**src/rtl/uart_imem_loader.sv**
```systemverilog
// rtl/uart_imem_loader.sv - boot loader from UART bytes into instruction memory
// Define UART_IMEM_LOADER_CHECKSUM_EN to accumulate a running sum of written words.
module uart_imem_loader #(
  parameter int ADDR_W      = 8,
  parameter int LOAD_WORDS  = 32,
  parameter int IDLE_CYCLES = 208334
) (
  input  logic              clk,
  input  logic              resetn,
  input  logic              uart_rx_valid,
  input  logic [7:0]        uart_rx_data,
  input  logic              uart_rx_break,
  output logic              imem_we,
  output logic [ADDR_W-1:0] imem_addr,
  output logic [31:0]       imem_wdata,
  output logic              core_rst_n,
  output logic              load_done,
  output logic              load_err,
  output logic [ADDR_W:0]   word_count,
  output logic [31:0]       checksum
);

  localparam int CNT_W = $clog2(IDLE_CYCLES + 1);
  localparam logic [CNT_W-1:0]  IDLE_MAX   = CNT_W'(IDLE_CYCLES);
  localparam logic [CNT_W-1:0]  CNT_ONE    = CNT_W'(1);
  localparam logic [ADDR_W:0]   LAST_COUNT = (ADDR_W+1)'(LOAD_WORDS);
  localparam logic [ADDR_W:0]   WC_ONE     = (ADDR_W+1)'(1);

  typedef enum logic [1:0] {ST_IDLE, ST_LOAD, ST_RUN} state_t;

  state_t           state;
  logic [1:0]       byte_idx;
  logic [23:0]      shift_reg;
  logic [CNT_W-1:0] idle_cnt;
  logic [31:0]      next_word;
  logic             timeout;
  logic             last_write;
  logic             word_write;

  // The 4th byte goes straight into the write data, so only three bytes are buffered.
  assign next_word  = {uart_rx_data, shift_reg};
  assign timeout    = (idle_cnt == IDLE_MAX);
  assign last_write = imem_we && (word_count == LAST_COUNT);
  assign word_write = (state == ST_LOAD) && !last_write && !uart_rx_break &&
                      uart_rx_valid && (byte_idx == 2'd3);

  always_ff @(posedge clk or negedge resetn) begin
    if (!resetn) begin
      state      <= ST_IDLE;
      byte_idx   <= 2'd0;
      shift_reg  <= 24'h0;
      idle_cnt   <= '0;
      imem_we    <= 1'b0;
      imem_addr  <= '0;
      imem_wdata <= 32'h0;
      core_rst_n <= 1'b0;
      load_done  <= 1'b0;
      load_err   <= 1'b0;
      word_count <= '0;
    end else begin
      imem_we <= 1'b0;
      case (state)
        ST_IDLE: begin
          if (uart_rx_valid && !uart_rx_break) begin
            shift_reg[7:0] <= uart_rx_data;
            byte_idx       <= 2'd1;
            idle_cnt       <= '0;
            state          <= ST_LOAD;
          end
        end
        ST_LOAD: begin
          // Saturating so a break landing on the timeout cycle only defers the timeout.
          if (uart_rx_valid)
            idle_cnt <= '0;
          else if (!timeout)
            idle_cnt <= idle_cnt + CNT_ONE;

          if (last_write) begin
            state      <= ST_RUN;
            load_done  <= 1'b1;
            core_rst_n <= 1'b1;
          end else if (uart_rx_break) begin
            if (byte_idx != 2'd0)
              load_err <= 1'b1;
            byte_idx <= 2'd0;
          end else if (uart_rx_valid) begin
            case (byte_idx)
              2'd0:    shift_reg[7:0]   <= uart_rx_data;
              2'd1:    shift_reg[15:8]  <= uart_rx_data;
              2'd2:    shift_reg[23:16] <= uart_rx_data;
              default: ;
            endcase
            byte_idx <= byte_idx + 2'd1;
            if (word_write) begin
              imem_we    <= 1'b1;
              imem_addr  <= word_count[ADDR_W-1:0];
              imem_wdata <= next_word;
              word_count <= word_count + WC_ONE;
              if (timeout) begin
                state      <= ST_RUN;
                load_done  <= 1'b1;
                core_rst_n <= 1'b1;
              end
            end
          end else if (timeout) begin
            if (byte_idx != 2'd0)
              load_err <= 1'b1;
            byte_idx   <= 2'd0;
            state      <= ST_RUN;
            load_done  <= 1'b1;
            core_rst_n <= 1'b1;
          end
        end
        default: ;
      endcase
    end
  end

`ifdef UART_IMEM_LOADER_CHECKSUM_EN
  always_ff @(posedge clk or negedge resetn) begin
    if (!resetn)
      checksum <= 32'h0;
    else if (word_write)
      checksum <= checksum + next_word;
  end
`else
  assign checksum = 32'h0;
`endif

endmodule

```
**config.mk**
```make
export PLATFORM = ihp-sg13g2
export DESIGN_NAME = uart_imem_loader
export DESIGN_NICKNAME = d
export VERILOG_FILES = /design/src/rtl/uart_imem_loader.sv
export SDC_FILE = /design/constraint.sdc
export NUM_CORES = 1
export LEC_CHECK = 0
export ABC_AREA = 1
export BUFFER_PORTS_ARGS = -buffer_cell sg13g2_buf_2
export CORE_MARGIN = 20
export CORE_UTILIZATION = 49
export CTS_CLUSTER_SIZE = 6
export DETAILED_ROUTE_END_ITERATION = 10
export GPL_ROUTABILITY_DRIVEN = 0
export GPL_TIMING_DRIVEN = 0
export HOLD_SLACK_MARGIN = 0.06
export PLACE_DENSITY = 0.85
export SLEW_MARGIN = 10
export SYNTH_ARGS = -nofsm -noshare
export SYNTH_HDL_FRONTEND = slang
export SYNTH_SLANG_ARGS = --single-unit
export TNS_END_PERCENT = 100
```
**constraint.sdc**
```tcl
create_clock -name clk -period 1.4 [get_ports clk]
set_input_delay 0.14 -clock clk [delete_from_list [all_inputs] [get_ports clk]]
set_output_delay 0.14 -clock clk [all_outputs]
set_load 0.1 [all_outputs]
```
==> results of run 1 <==
[cell type report]
cell class,instances,area [um^2]
inverters,46,259.5
flip-flops and latches,99,4881
plain buffers,43,323.0
clock buffers,19,406.4
fillers,732,5376
clock inverters,13,70.76
tie cells,32,232.2
repair buffers,133,1237
multi-input cells,254,2542
[critical path, stage by stage, from the launching register on]
cell and delay, ns:
dfrbpq_2 0.20, nand2_2 0.08, nor2_1 0.09, nand2_1 0.08, nor2_1 0.09, inv_1 0.07
nor2_2 0.07, nand2b_1 0.09, nor2_1 0.09, nand2_2 0.08, nor2b_2 0.08, nand2_2 0.07
nor2_2 0.07, nand2_1 0.08, a21oi_1 0.10
[cell families after synthesis]
family,after synthesis,share of synthesized area
simple gates,166,0.1752
flops,99,0.6114
buf+inv,92,0.07411
compound gates,53,0.06198
mux,27,0.06176
xor+xnor,8,0.01464
other cells,1,0.0009149
[through the flow]
stage / setup WS (ns) / cell area [um^2] / total power [W] / utilization
after floorplan: 0.01858 / 8176 / 0.004148 / -
after global placement: -0.1579 / 8756 / 0.004228 / 0.5713
after detailed placement: -0.3162 / 8960 / 0.004239 / 0.5845
after CTS: -0.06525 / 9743 / 0.005843 / 0.6357
after global routing: -0.1860 / 9952 / 0.005976 / 0.6493
final: -0.03887 / 9952 / 0.005834 / 0.6493
[power groups by stage]
stage                     Sequential, W  Clock (W)  Combinational, W
final                           0.00381    0.00162          0.000405
after global routing            0.00381    0.00174          0.000425
after CTS                       0.00381    0.00163          0.000397
after detailed placement        0.00385          0          0.000386
after global placement          0.00386          0          0.000369
after floorplan                 0.00394          0          0.000207
[cells in the final DEF, fill, tap and decap left out, types with 2 or more instances in the layout]
| master | instances |
|---|---|
| inv_2 | 5 |
| mux2_1 | 27 |
| a21oi_1 | 18 |
| xnor2_1 | 7 |
| nand4_1 | 7 |
| o21ai_1 | 32 |
| nand2b_1 | 5 |
| dfrbpq_1 | 82 |
| tielo | 32 |
| dfrbpq_2 | 17 |
| nor2_2 | 12 |
| dlygate4sd3_1 | 6 |
| nand3_1 | 9 |
| buf_1 | 85 |
| nor3_2 | 4 |
| nor2b_2 | 2 |
| inv_1 | 54 |
| nor2b_1 | 3 |
| nor4_1 | 2 |
| buf_8 | 19 |
| buf_4 | 6 |
| nand2_1 | 50 |
| nand2_2 | 9 |
| buf_2 | 79 |
| nor2_1 | 48 |
| nor3_1 | 10 |
[worst paths after layout]
kind	startpoint	to	slack [ns]	cells past startpoint
worst max-delay path	idle_cnt[0]	idle_cnt[13]	-0.04	14
worst min-delay path	uart_rx_data[4]	shift_reg[12]	0.08	3
worst max register to register	idle_cnt[0]	idle_cnt[13]	-0.04	14
worst min register to register	word_count[6]	word_count[6]	0.29	1
max in group asynchronous	resetn	shift_reg[16]	0.57	5
min in group asynchronous	resetn	load_err	0.21	2
[timing repair]
| action | 4_1_cts | 5_1_grt |
|---|---|---|
| hold endpoints to repair | 14 | 0 |
| hold buffers | 6 | 0 |
| cloned | 0 | 0 |
| setup buffers | 20 | 15 |
| pin swaps | 16 | 12 |
| resized for setup | 27 | 25 |
| endpoints found under the setup margin | 71 | 71 |
[layer usage]
metal	vias up	GRT usage	part of all wire	wire length, um
Metal1	1836	-	-	-
Metal2	1593	0.2065	0.57	9160
Metal3	91	0.1112	0.40	6514
Metal4	0	0	0.031	503
Metal5	-	0	0	0
==> results.md, run 1 <==
* Synthesized area at between 7000 and 8000 um^2
* CTS tree: built
* Most numerous cell in the Yosys netlist: dfrbpq_1
* Status: finished with violations
* Die width at 167.2 um
* Primary FF master, synth: dfrbpq_1
* Tap cells at 0
* Crit path time final at 1.439 ns
* Final Net Count at 638
* Inserted Clock Buffers at 17
* Count of final hold-check violations at 0
* Non-Filler Instances at roughly 640
* Layout Skew at ~0.0048 ns
* Synth top cells by count: dfrbpq_1, nor2_1, nand2_1, buf_1, inv_1
* Starting Density at 0.5175
* RSZ-0062 raised after global routing: true
* Max-fanout violation count at 1
* HP Class: in2reg
* Worst Setup Path Type: reg2reg
* Slew HR at 0.8989
* LEAKAGE at ~400 nW
* Register share of total power at 0.654
* Clock sink count at 99
* WHS at 0.08159 ns
* Violated checks: max-fanout violations, negative setup slack
* Peak VDD IR at approximately 11000 uV
* Logic pwr share at 0.069
* Initial antenna violation count at 0
* Vias in the first global route at between 3000 and 4000
* Clock share of power at 0.277
* DRC at 0
* Clock latency at the later pin of the worst-skew pair at between 0.3 and 0.4 ns
* Initial DRC Count at between 150 and 200
* Synth Instances at between 400 and 500
* Layout area overhead at 25.46%
* Slew @ Worst Pin at roughly 0.25 ns
* Ratio of cells with drive above 1 in the final layout at 0.2426
* DRT Pass-1 Iters at 4
* Std cell rows at 32
* Routed len/inst at ~25 um
* Switch share at 0.1817
* Cell taking the most area after synthesis: dfrbpq_1
* Core Region at 15330 um^2
* Crit. End Element: register
* Main area contributors after synthesis: dfrbpq_1, mux2_1, nor2_1, nand2_1, buf_1
* Total GRT Usage at 0.07660
* Distinct cells, synth at 30
* Synthesized flop and latch total at 99
* Clk slew on worst S/H paths at ~0.04 ns
* Arrival time worst endpoint at ~1.7 ns
* Vias at roughly 3500
* Yosys top cell area share at 0.6114
* Final setup fails at 4
* Tcrit/Tclk final at 1.028
* Clock buffer depth at 2
* Ant. Diodes at 0
* Startpoint types: register
* Maximum fanout along the worst path at 3
* Die area at between 20000 and 30000 um^2
* CTS H-Tree Depth at 4
* Final slew viol count at 0
* Fmax at ~700 MHz
* Yosys warning count at 1
* Remaining global-route overflow at 0
* First-pass GRT wire length at about 24000 um
* PwrDens at between 500 and 600 nW/um^2
* I/O pins at 97
* CP required at 1.61 ns
* Max FFs per register at 32
* Setup slack after layout at -0.03887 ns
* Max-cap violations at 0
* Setup TNS at -0.09897 ns
* Sequential area share after synthesis at 0.6114
* Post-DP HPWL at 11840 um
* Placed cells at about 570
* Synthesized area per cell at between 15 and 20 um^2
* Port buffer count at 64
* Net switching power at 0.001060 W
* Pint at approximately 0.0048 W
* Antenna-violating nets left at 0
* Via density at about 5.5
* Root buffer cell: buf_4
* Final wirelength at 16180 um
* Pin count of the biggest net entering global routing at 17
* Die Y at roughly 170 um
No activity file was read; power rests on OpenSTA's default activity.
==> run 2, diff against run 1 <==
- CORE_UTILIZATION: 49 -> 55
- PLACE_DENSITY: 0.85 -> 0.9
- clock period: 1.4 -> 1.65 ns (I/O delays scaled with it)
==> run 2 against run 1 <==
Compared with the run above: the run ends with max-fanout violations unresolved; utilization increased by 3.5 points; routed wire length decreased by 3.0%; first-iteration DRC count increased by 58%; critical path depth decreased by 3; maximum frequency decreased by 9.0%; combinational power decreased by 18%; cell area decreased by 3.8%; sequential cell count unchanged.
==> results.md, run 2 (same netlist as run 1, synthesis figures left out) <==
* Most frequent cells in the layout: dfrbpq_1, buf_1, buf_2
* Non-Filler Instances at 615 (-3.8%)
* Max-fanout violation count at 1 (unchanged)
* DRT Pass-1 Iters at 4 (unchanged)
* Initial DRC Count at 242 (+58%)
* Root buffer cell: buf_4
* Remaining global-route overflow at 0 (unchanged)
* Startpoint types: register
* Slowest cell on crit path: dfrbpq_2
* Die width at 160.1 um (-4.3%)
* Wl on Metal2 at 8819 um (-3.7%)
* Metal3 wire length at 6108 um (-6.2%)
* Max-cap violations at 0 (unchanged)
* Leading cell type in the layout, fill and taps excluded: dfrbpq_1
* CP required at 1.87 ns (+0.26 ns)
* WHS at 0.07852 ns (-0.003070 ns)
* Tcrit/Tclk final at 0.9580 (-0.06976)
* Clk slew on worst S/H paths at 0.04 ns (about the same)
* Routed wl Metal4 at 759 um (+51%)
* Ant. Diodes at 0 (unchanged)
* Final Net Count at 616 (-3.4%)
* Routed len/inst at 25.51 um (+0.74%)
* Inserted Clock Buffers at 17 (unchanged)
* Buf+Inv Stages, Crit Path at 0 (-1)
* Final slew viol count at 0 (unchanged)
* Slew @ Worst Pin at 0.3144 ns (+0.06083 ns)
* Fin util at 0.6839 (+0.03463)
* Maximum fanout along the worst path at 4 (+1)
* Pin count of the biggest net entering global routing at 17 (unchanged)
* Peak VDD IR at 6390 uV (-42%)
* Die area at 25630 um^2 (-8.4%)
* Violated checks: max-fanout violations
* Via density at 5.649 (+2.5%)
* Std cell rows at 31 (-3.1%)
* Clock latency at the later pin of the worst-skew pair at 0.34 ns (about the same)
* Antenna-violating nets left at 0 (unchanged)
* Vias at 3474 (-1.3%)
* DP Area at 8941 um^2 (-0.20%)
* Post-DP HPWL at 11830 um (about the same)
* Arrival time worst endpoint at 1.80 ns (+0.15 ns)
* Final wirelength at 15690 um (-3.0%)
* Die Y at 160.1 um (-4.3%)
* Layout area overhead at 20.75%
* Clock sink count at 99 (unchanged)
* Final instance area at 9578 um^2 (-3.8%)
* Placed cells at 569 (unchanged)
* CP top delay family: simple AND/OR/NAND/NOR gates
* Slew HR at 0.8746 (-0.02426)
* PwrDens at 513.4 nW/um^2 (-12%)
* Port buffer count at 64 (unchanged)
* Final setup fails at 0 (-4)
* Setup TNS at 0 ns (+0.09897 ns)
* Clock buffer depth at 2 (unchanged)
* CTS tree: built
* First-pass GRT wire length at 24010 um (-1.8%)
* Count of final hold-check violations at 0 (unchanged)
* Worst Setup Path Type: reg2reg
* Fmax at 632.6 MHz (-9.0%)
* Starting Density at 0.5664 (+0.04888)
* HP Class: in2reg
* CP cell instances: nand2_2 > nor2_2 > nand3_1 > nor2_2 > nand4_1 > nor3_2 > nand3_1 > nor3_2 > nand2_2 > nand2b_2 > nor2b_2
* DRC at 0 (unchanged)
* CTS H-Tree Depth at 4 (unchanged)
* Total GRT Usage at 0.08265 (+0.006047)
* Ratio of cells with drive above 1 in the final layout at 0.1951 (-0.04744)
* Vias in the first global route at 3502 (-0.43%)
* Max FFs per register at 32 (unchanged)
* Layout Skew at 0.006751 ns (+0.001961 ns)
* Crit. End Element: register
* Tap cells at 0 (unchanged)
* LEAKAGE at 335.9 nW (-16%)
* Core Region at 14010 um^2 (-8.6%)
* Crit path time final at 1.581 ns (+0.1418 ns)
* CP peak stage delay at 0.20 ns (about the same)
* Status: finished with violations
* I/O pins at 97 (unchanged)
* Initial antenna violation count at 0 (unchanged)
==> run 2: what timing repair did <==
| action | 4_1_cts | 5_1_grt |
|---|---|---|
| gates cloned | 0 | 0 |
| pin swaps | 1 | 12 |
| hold buffers | 0 | 1 |
| endpoints found under the setup margin | 36 | 48 |
| endpoints found under the hold margin | 0 | 3 |
| gates resized for setup | 5 | 13 |
| setup buffers | 2 | 16 |
==> run 2: area by class of cell <==
| type | instances | area [um^2] |
|---|---|---|
| Multi-Input combinational cell | 254 | 2497 |
| Tie cell | 32 | 232.2 |
| Sequential cell | 99 | 4861 |
| Buffer | 43 | 312.1 |
| Fill cell | 645 | 4427 |
| Timing Repair Buffer | 111 | 954.4 |
| Inverter | 46 | 259.5 |
| Clock buffer | 17 | 391.9 |
| Clock inverter | 13 | 70.76 |
==> run 2: through the flow <==
| stage | power, W | setup WS (ns) |
|---|---|---|
| after global placement | 0.003585 | 0.05971 |
| final | 0.004918 | 0.06929 |
| after detailed placement | 0.003594 | -0.06142 |
| after floorplan | 0.003517 | 0.06901 |
| after CTS | 0.004927 | 0.02653 |
| after global routing | 0.005031 | -0.02615 |
==> run 2: path summary, 6_finish.rpt <==
kind | start | endpoint | slack (ns) | cells past startpoint
min in group asynchronous | resetn | shift_reg[13] | 0.35 | 3
hold reg to reg | load_done | load_done | 0.28 | 1
max in group asynchronous | resetn | imem_wdata[12] | 0.75 | 5
hold / removal | uart_rx_data[2] | imem_wdata[26] | 0.08 | 3
setup reg to reg | idle_cnt[0] | idle_cnt[17] | 0.07 | 11
setup / recovery | idle_cnt[0] | idle_cnt[17] | 0.07 | 11
==> run 2: routing by layer <==
layer | part of all wire | GRT usage
Metal2 | 0.56 | 0.2253
Metal3 | 0.39 | 0.1157
Metal4 | 0.048 | 0.003353
Metal5 | 0 | 0
==> run 2: where the power goes <==
group | total [W] | internal (W) | switching [W]
sequential | 0.00323 | 0.00322 | 0.00000911
combinational | 0.000334 | 0.0000458 | 0.000288
clock | 0.00135 | 0.000756 | 0.000595
total | 0.00492 | 0.00403 | 0.000892
==> run 2: worst min-delay path, stage by stage <==
cell     delay, ns
buf_2         0.06
inv_1         0.09
a21oi_1       0.08
==> run 3, diff against run 2 <==
- CELL_PAD_IN_SITES_DETAIL_PLACEMENT: not set -> 0
- CELL_PAD_IN_SITES_GLOBAL_PLACEMENT: not set -> 1
- CORE_UTILIZATION: 55 -> 44
==> run 3 against run 2 <==
Compared with the run above: the run still ends with max-fanout violations unresolved; clock power barely moved; non-clock buffer count decreased by 3; combinational power is essentially flat; setup slack improved by 0.044 ns; clock skew is 0.0013 ns lower; first-iteration DRC count fell by 46%; critical path depth increased by 1; register-to-register slack improved by 0.04 ns; utilization shrank 13 points; cell count decreased by 0.49%; count of clock-buffer cells in the layout did not move; critical endpoint is now idle_cnt[15].
==> results.md, run 3 (same netlist as run 1, synthesis figures left out) <==
* Startpoint types: register
* Max-cap violations at 0 (unchanged)
* HP Class: in2reg
* DRC at 0 (unchanged)
* Max-fanout violation count at 1 (unchanged)
* Remaining global-route overflow at 0 (unchanged)
* Worst Hold End: imem_wdata[24]
* Tcrit/Tclk final at 0.9312 (-0.02676)
* Arrival time worst endpoint at 1.75 ns (-0.05 ns)
* Layout area overhead at 20.20%
* Leading cell type in the layout, fill and taps excluded: dfrbpq_1
* Maximum fanout along the worst path at 3 (-1)
* Fmax at 650.8 MHz (+2.9%)
* Placed cells at 568 (-0.18%)
* Crit path time final at 1.537 ns (-0.04415 ns)
* PwrDens at 517.5 nW/um^2 (+0.79%)
* Clk slew on worst S/H paths at 0.04 ns (about the same)
* Core Region at 17210 um^2 (+23%)
* Buf+Inv Stages, Crit Path at 2 (+2)
* CTS tree: built
* Peak VDD IR at 6413 uV (+0.37%)
* LEAKAGE at 527.2 nW (+57%)
* Die width at 174.3 um (+8.9%)
* Clock latency at the later pin of the worst-skew pair at 0.34 ns (about the same)
* Vias at 3358 (-3.3%)
* Initial DRC Count at 130 (-46%)
* Pin count of the biggest net entering global routing at 17 (unchanged)
* Final Net Count at 613 (-0.49%)
* Port buffer count at 64 (unchanged)
* Clock sink count at 99 (unchanged)
* First-pass GRT wire length at 23390 um (-2.6%)
* Final setup fails at 0 (unchanged)
* I/O pins at 97 (unchanged)
* Routed len/inst at 25.13 um (-1.5%)
* CP required at 1.86 ns (about the same)
* CP peak stage delay at 0.20 ns (about the same)
* Initial antenna violation count at 0 (unchanged)
* Setup TNS at 0 ns (unchanged)
* Clock buffer depth at 2 (unchanged)
* Via density at 5.487 (-2.9%)
* Tap cells at 0 (unchanged)
* Count of final hold-check violations at 0 (unchanged)
* Inserted Clock Buffers at 17 (unchanged)
* R2R setup slack at 0.11 ns (+0.04 ns)
* Worst reg2reg startpoint: idle_cnt[0]
* Final wirelength at 15380 um (-1.9%)
* Total GRT Usage at 0.06853 (-0.01412)
* Post-DP HPWL at 11890 um (+0.48%)
* Slew HR at 0.8717 (-0.002882)
* CTS H-Tree Depth at 4 (unchanged)
* R2r endpoint: idle_cnt[15]
* Vias in the first global route at 3431 (-2.0%)
* Slowest cell on crit path: dfrbpq_2
* Slew @ Worst Pin at 0.3217 ns (+0.007225 ns)
* Worst Setup Path Type: reg2reg
* Starting Density at 0.4609 (-0.1055)
* Violated checks: max-fanout violations
* Die Y at 174.3 um (+8.9%)
* Status: finished with violations
* Std cell rows at 34 (+9.7%)
* Root buffer cell: buf_4
* Crit. End Element: register
* Antenna-violating nets left at 0 (unchanged)
* Layout Skew at 0.005480 ns (-0.001271 ns)
* Ant. Diodes at 0 (unchanged)
* Ratio of cells with drive above 1 in the final layout at 0.1846 (-0.01048)
* DRT Pass-1 Iters at 6 (+2)
* Cells on worst reg2reg path at 12 (+1)
* Die area at 30370 um^2 (+18%)
* Max FFs per register at 32 (unchanged)
* Non-Filler Instances at 612 (-0.49%)
* CP cell instances: nand2_2 > nor2_2 > nand3_1 > nor2_2 > nand4_1 > nor3_2 > nand3_1 > buf_1 > buf_1 > nor2_1 > nor2_1 > nor3_1
* CP top delay family: simple AND/OR/NAND/NOR gates
* Final slew viol count at 0 (unchanged)
* HP Start: uart_rx_data[0]
* Worst Hold Path Cells at 3 (unchanged)
* Most frequent cells in the layout: dfrbpq_1, buf_1, buf_2, inv_1
run 3: changes by cell type in the layout (fill, tap and decap cells not counted):
cell / change
a21oi_1: +1
a21oi_2: -1
buf_1: -1
buf_2: -1
buf_4: -1
dfrbpq_1: +3
dfrbpq_2: -3
inv_1: +1
inv_2: -1
run 3: worst max-delay path by stage:
stage	startpoint	to	slack (ns)	depth (start not counted)
final	idle_cnt[0]	idle_cnt[15]	0.11	12
after CTS	word_count[0]	imem_wdata[12]	0.009	10
after floorplan	word_count[4]	imem_wdata[10]	0.07	7
after global placement	resetn	imem_wdata[21]	0.03	1
after detailed placement	uart_rx_valid	imem_wdata[20]	-0.04	10
after global routing	word_count[0]	load_done	-0.003	13
run 3: worst register-to-register path: stages (launching register included):
cell	delay [ns]
dfrbpq_2	0.20
nand2_2	0.08
nor2_2	0.08
nand3_1	0.13
nor2_2	0.09
nand4_1	0.15
nor3_2	0.14
nand3_1	0.14
buf_1	0.11
buf_1	0.08
nor2_1	0.09
nor2_1	0.06
nor3_1	0.07
run 3: timing repair:
action                     in CTS  in global routing
resized for setup               1                 12
hold buffers                    0                  1
cloned                          0                  0
setup endpoints to repair      17                 52
pin swaps                       1                  8
hold endpoints to repair        0                  2
setup buffers                   2                 11
run 3: layer usage:
layer	vias to the layer above	GRT usage	routed length, um
Metal5	-	0	26
Metal4	4	0	183
Metal3	43	0.1097	6915
Metal2	1535	0.1716	8256
Metal1	1776	-	-
run 3: area by class of cell:
| type | instances | area [um^2] |
|---|---|---|
| fillers | 935 | 7677 |
| flip-flops and latches | 99 | 4855 |
| multi-input cells | 254 | 2491 |
| repair buffers | 105 | 901.8 |
| clock buffers | 17 | 391.9 |
| plain buffers | 46 | 333.9 |
| inverters | 46 | 257.6 |
| tie cells | 32 | 232.2 |
| clock inverters | 13 | 70.76 |
run 3: metrics by stage:
stage                     worst slack (ns)  hold slack (ns)  power (W)    util  area [um^2]
after floorplan                    0.06901           0.2620   0.003517       -         8158
after global placement             0.03087           0.2756   0.003586  0.5077         8738
after detailed placement          -0.04192           0.2819   0.003594  0.5191         8934
after CTS                         0.009470          0.06723   0.004941  0.5470         9415
after global routing             -0.003249          0.06489   0.005055  0.5540         9535
final                               0.1134          0.08358   0.004934  0.5540         9535
run 3: report_power, final:
part / internal, W / switching [W]
Clock: 0.000757 / 0.000612
Combinational: 0.0000455 / 0.000289
Sequential: 0.00322 / 0.00000812
Total: 0.00403 / 0.000909
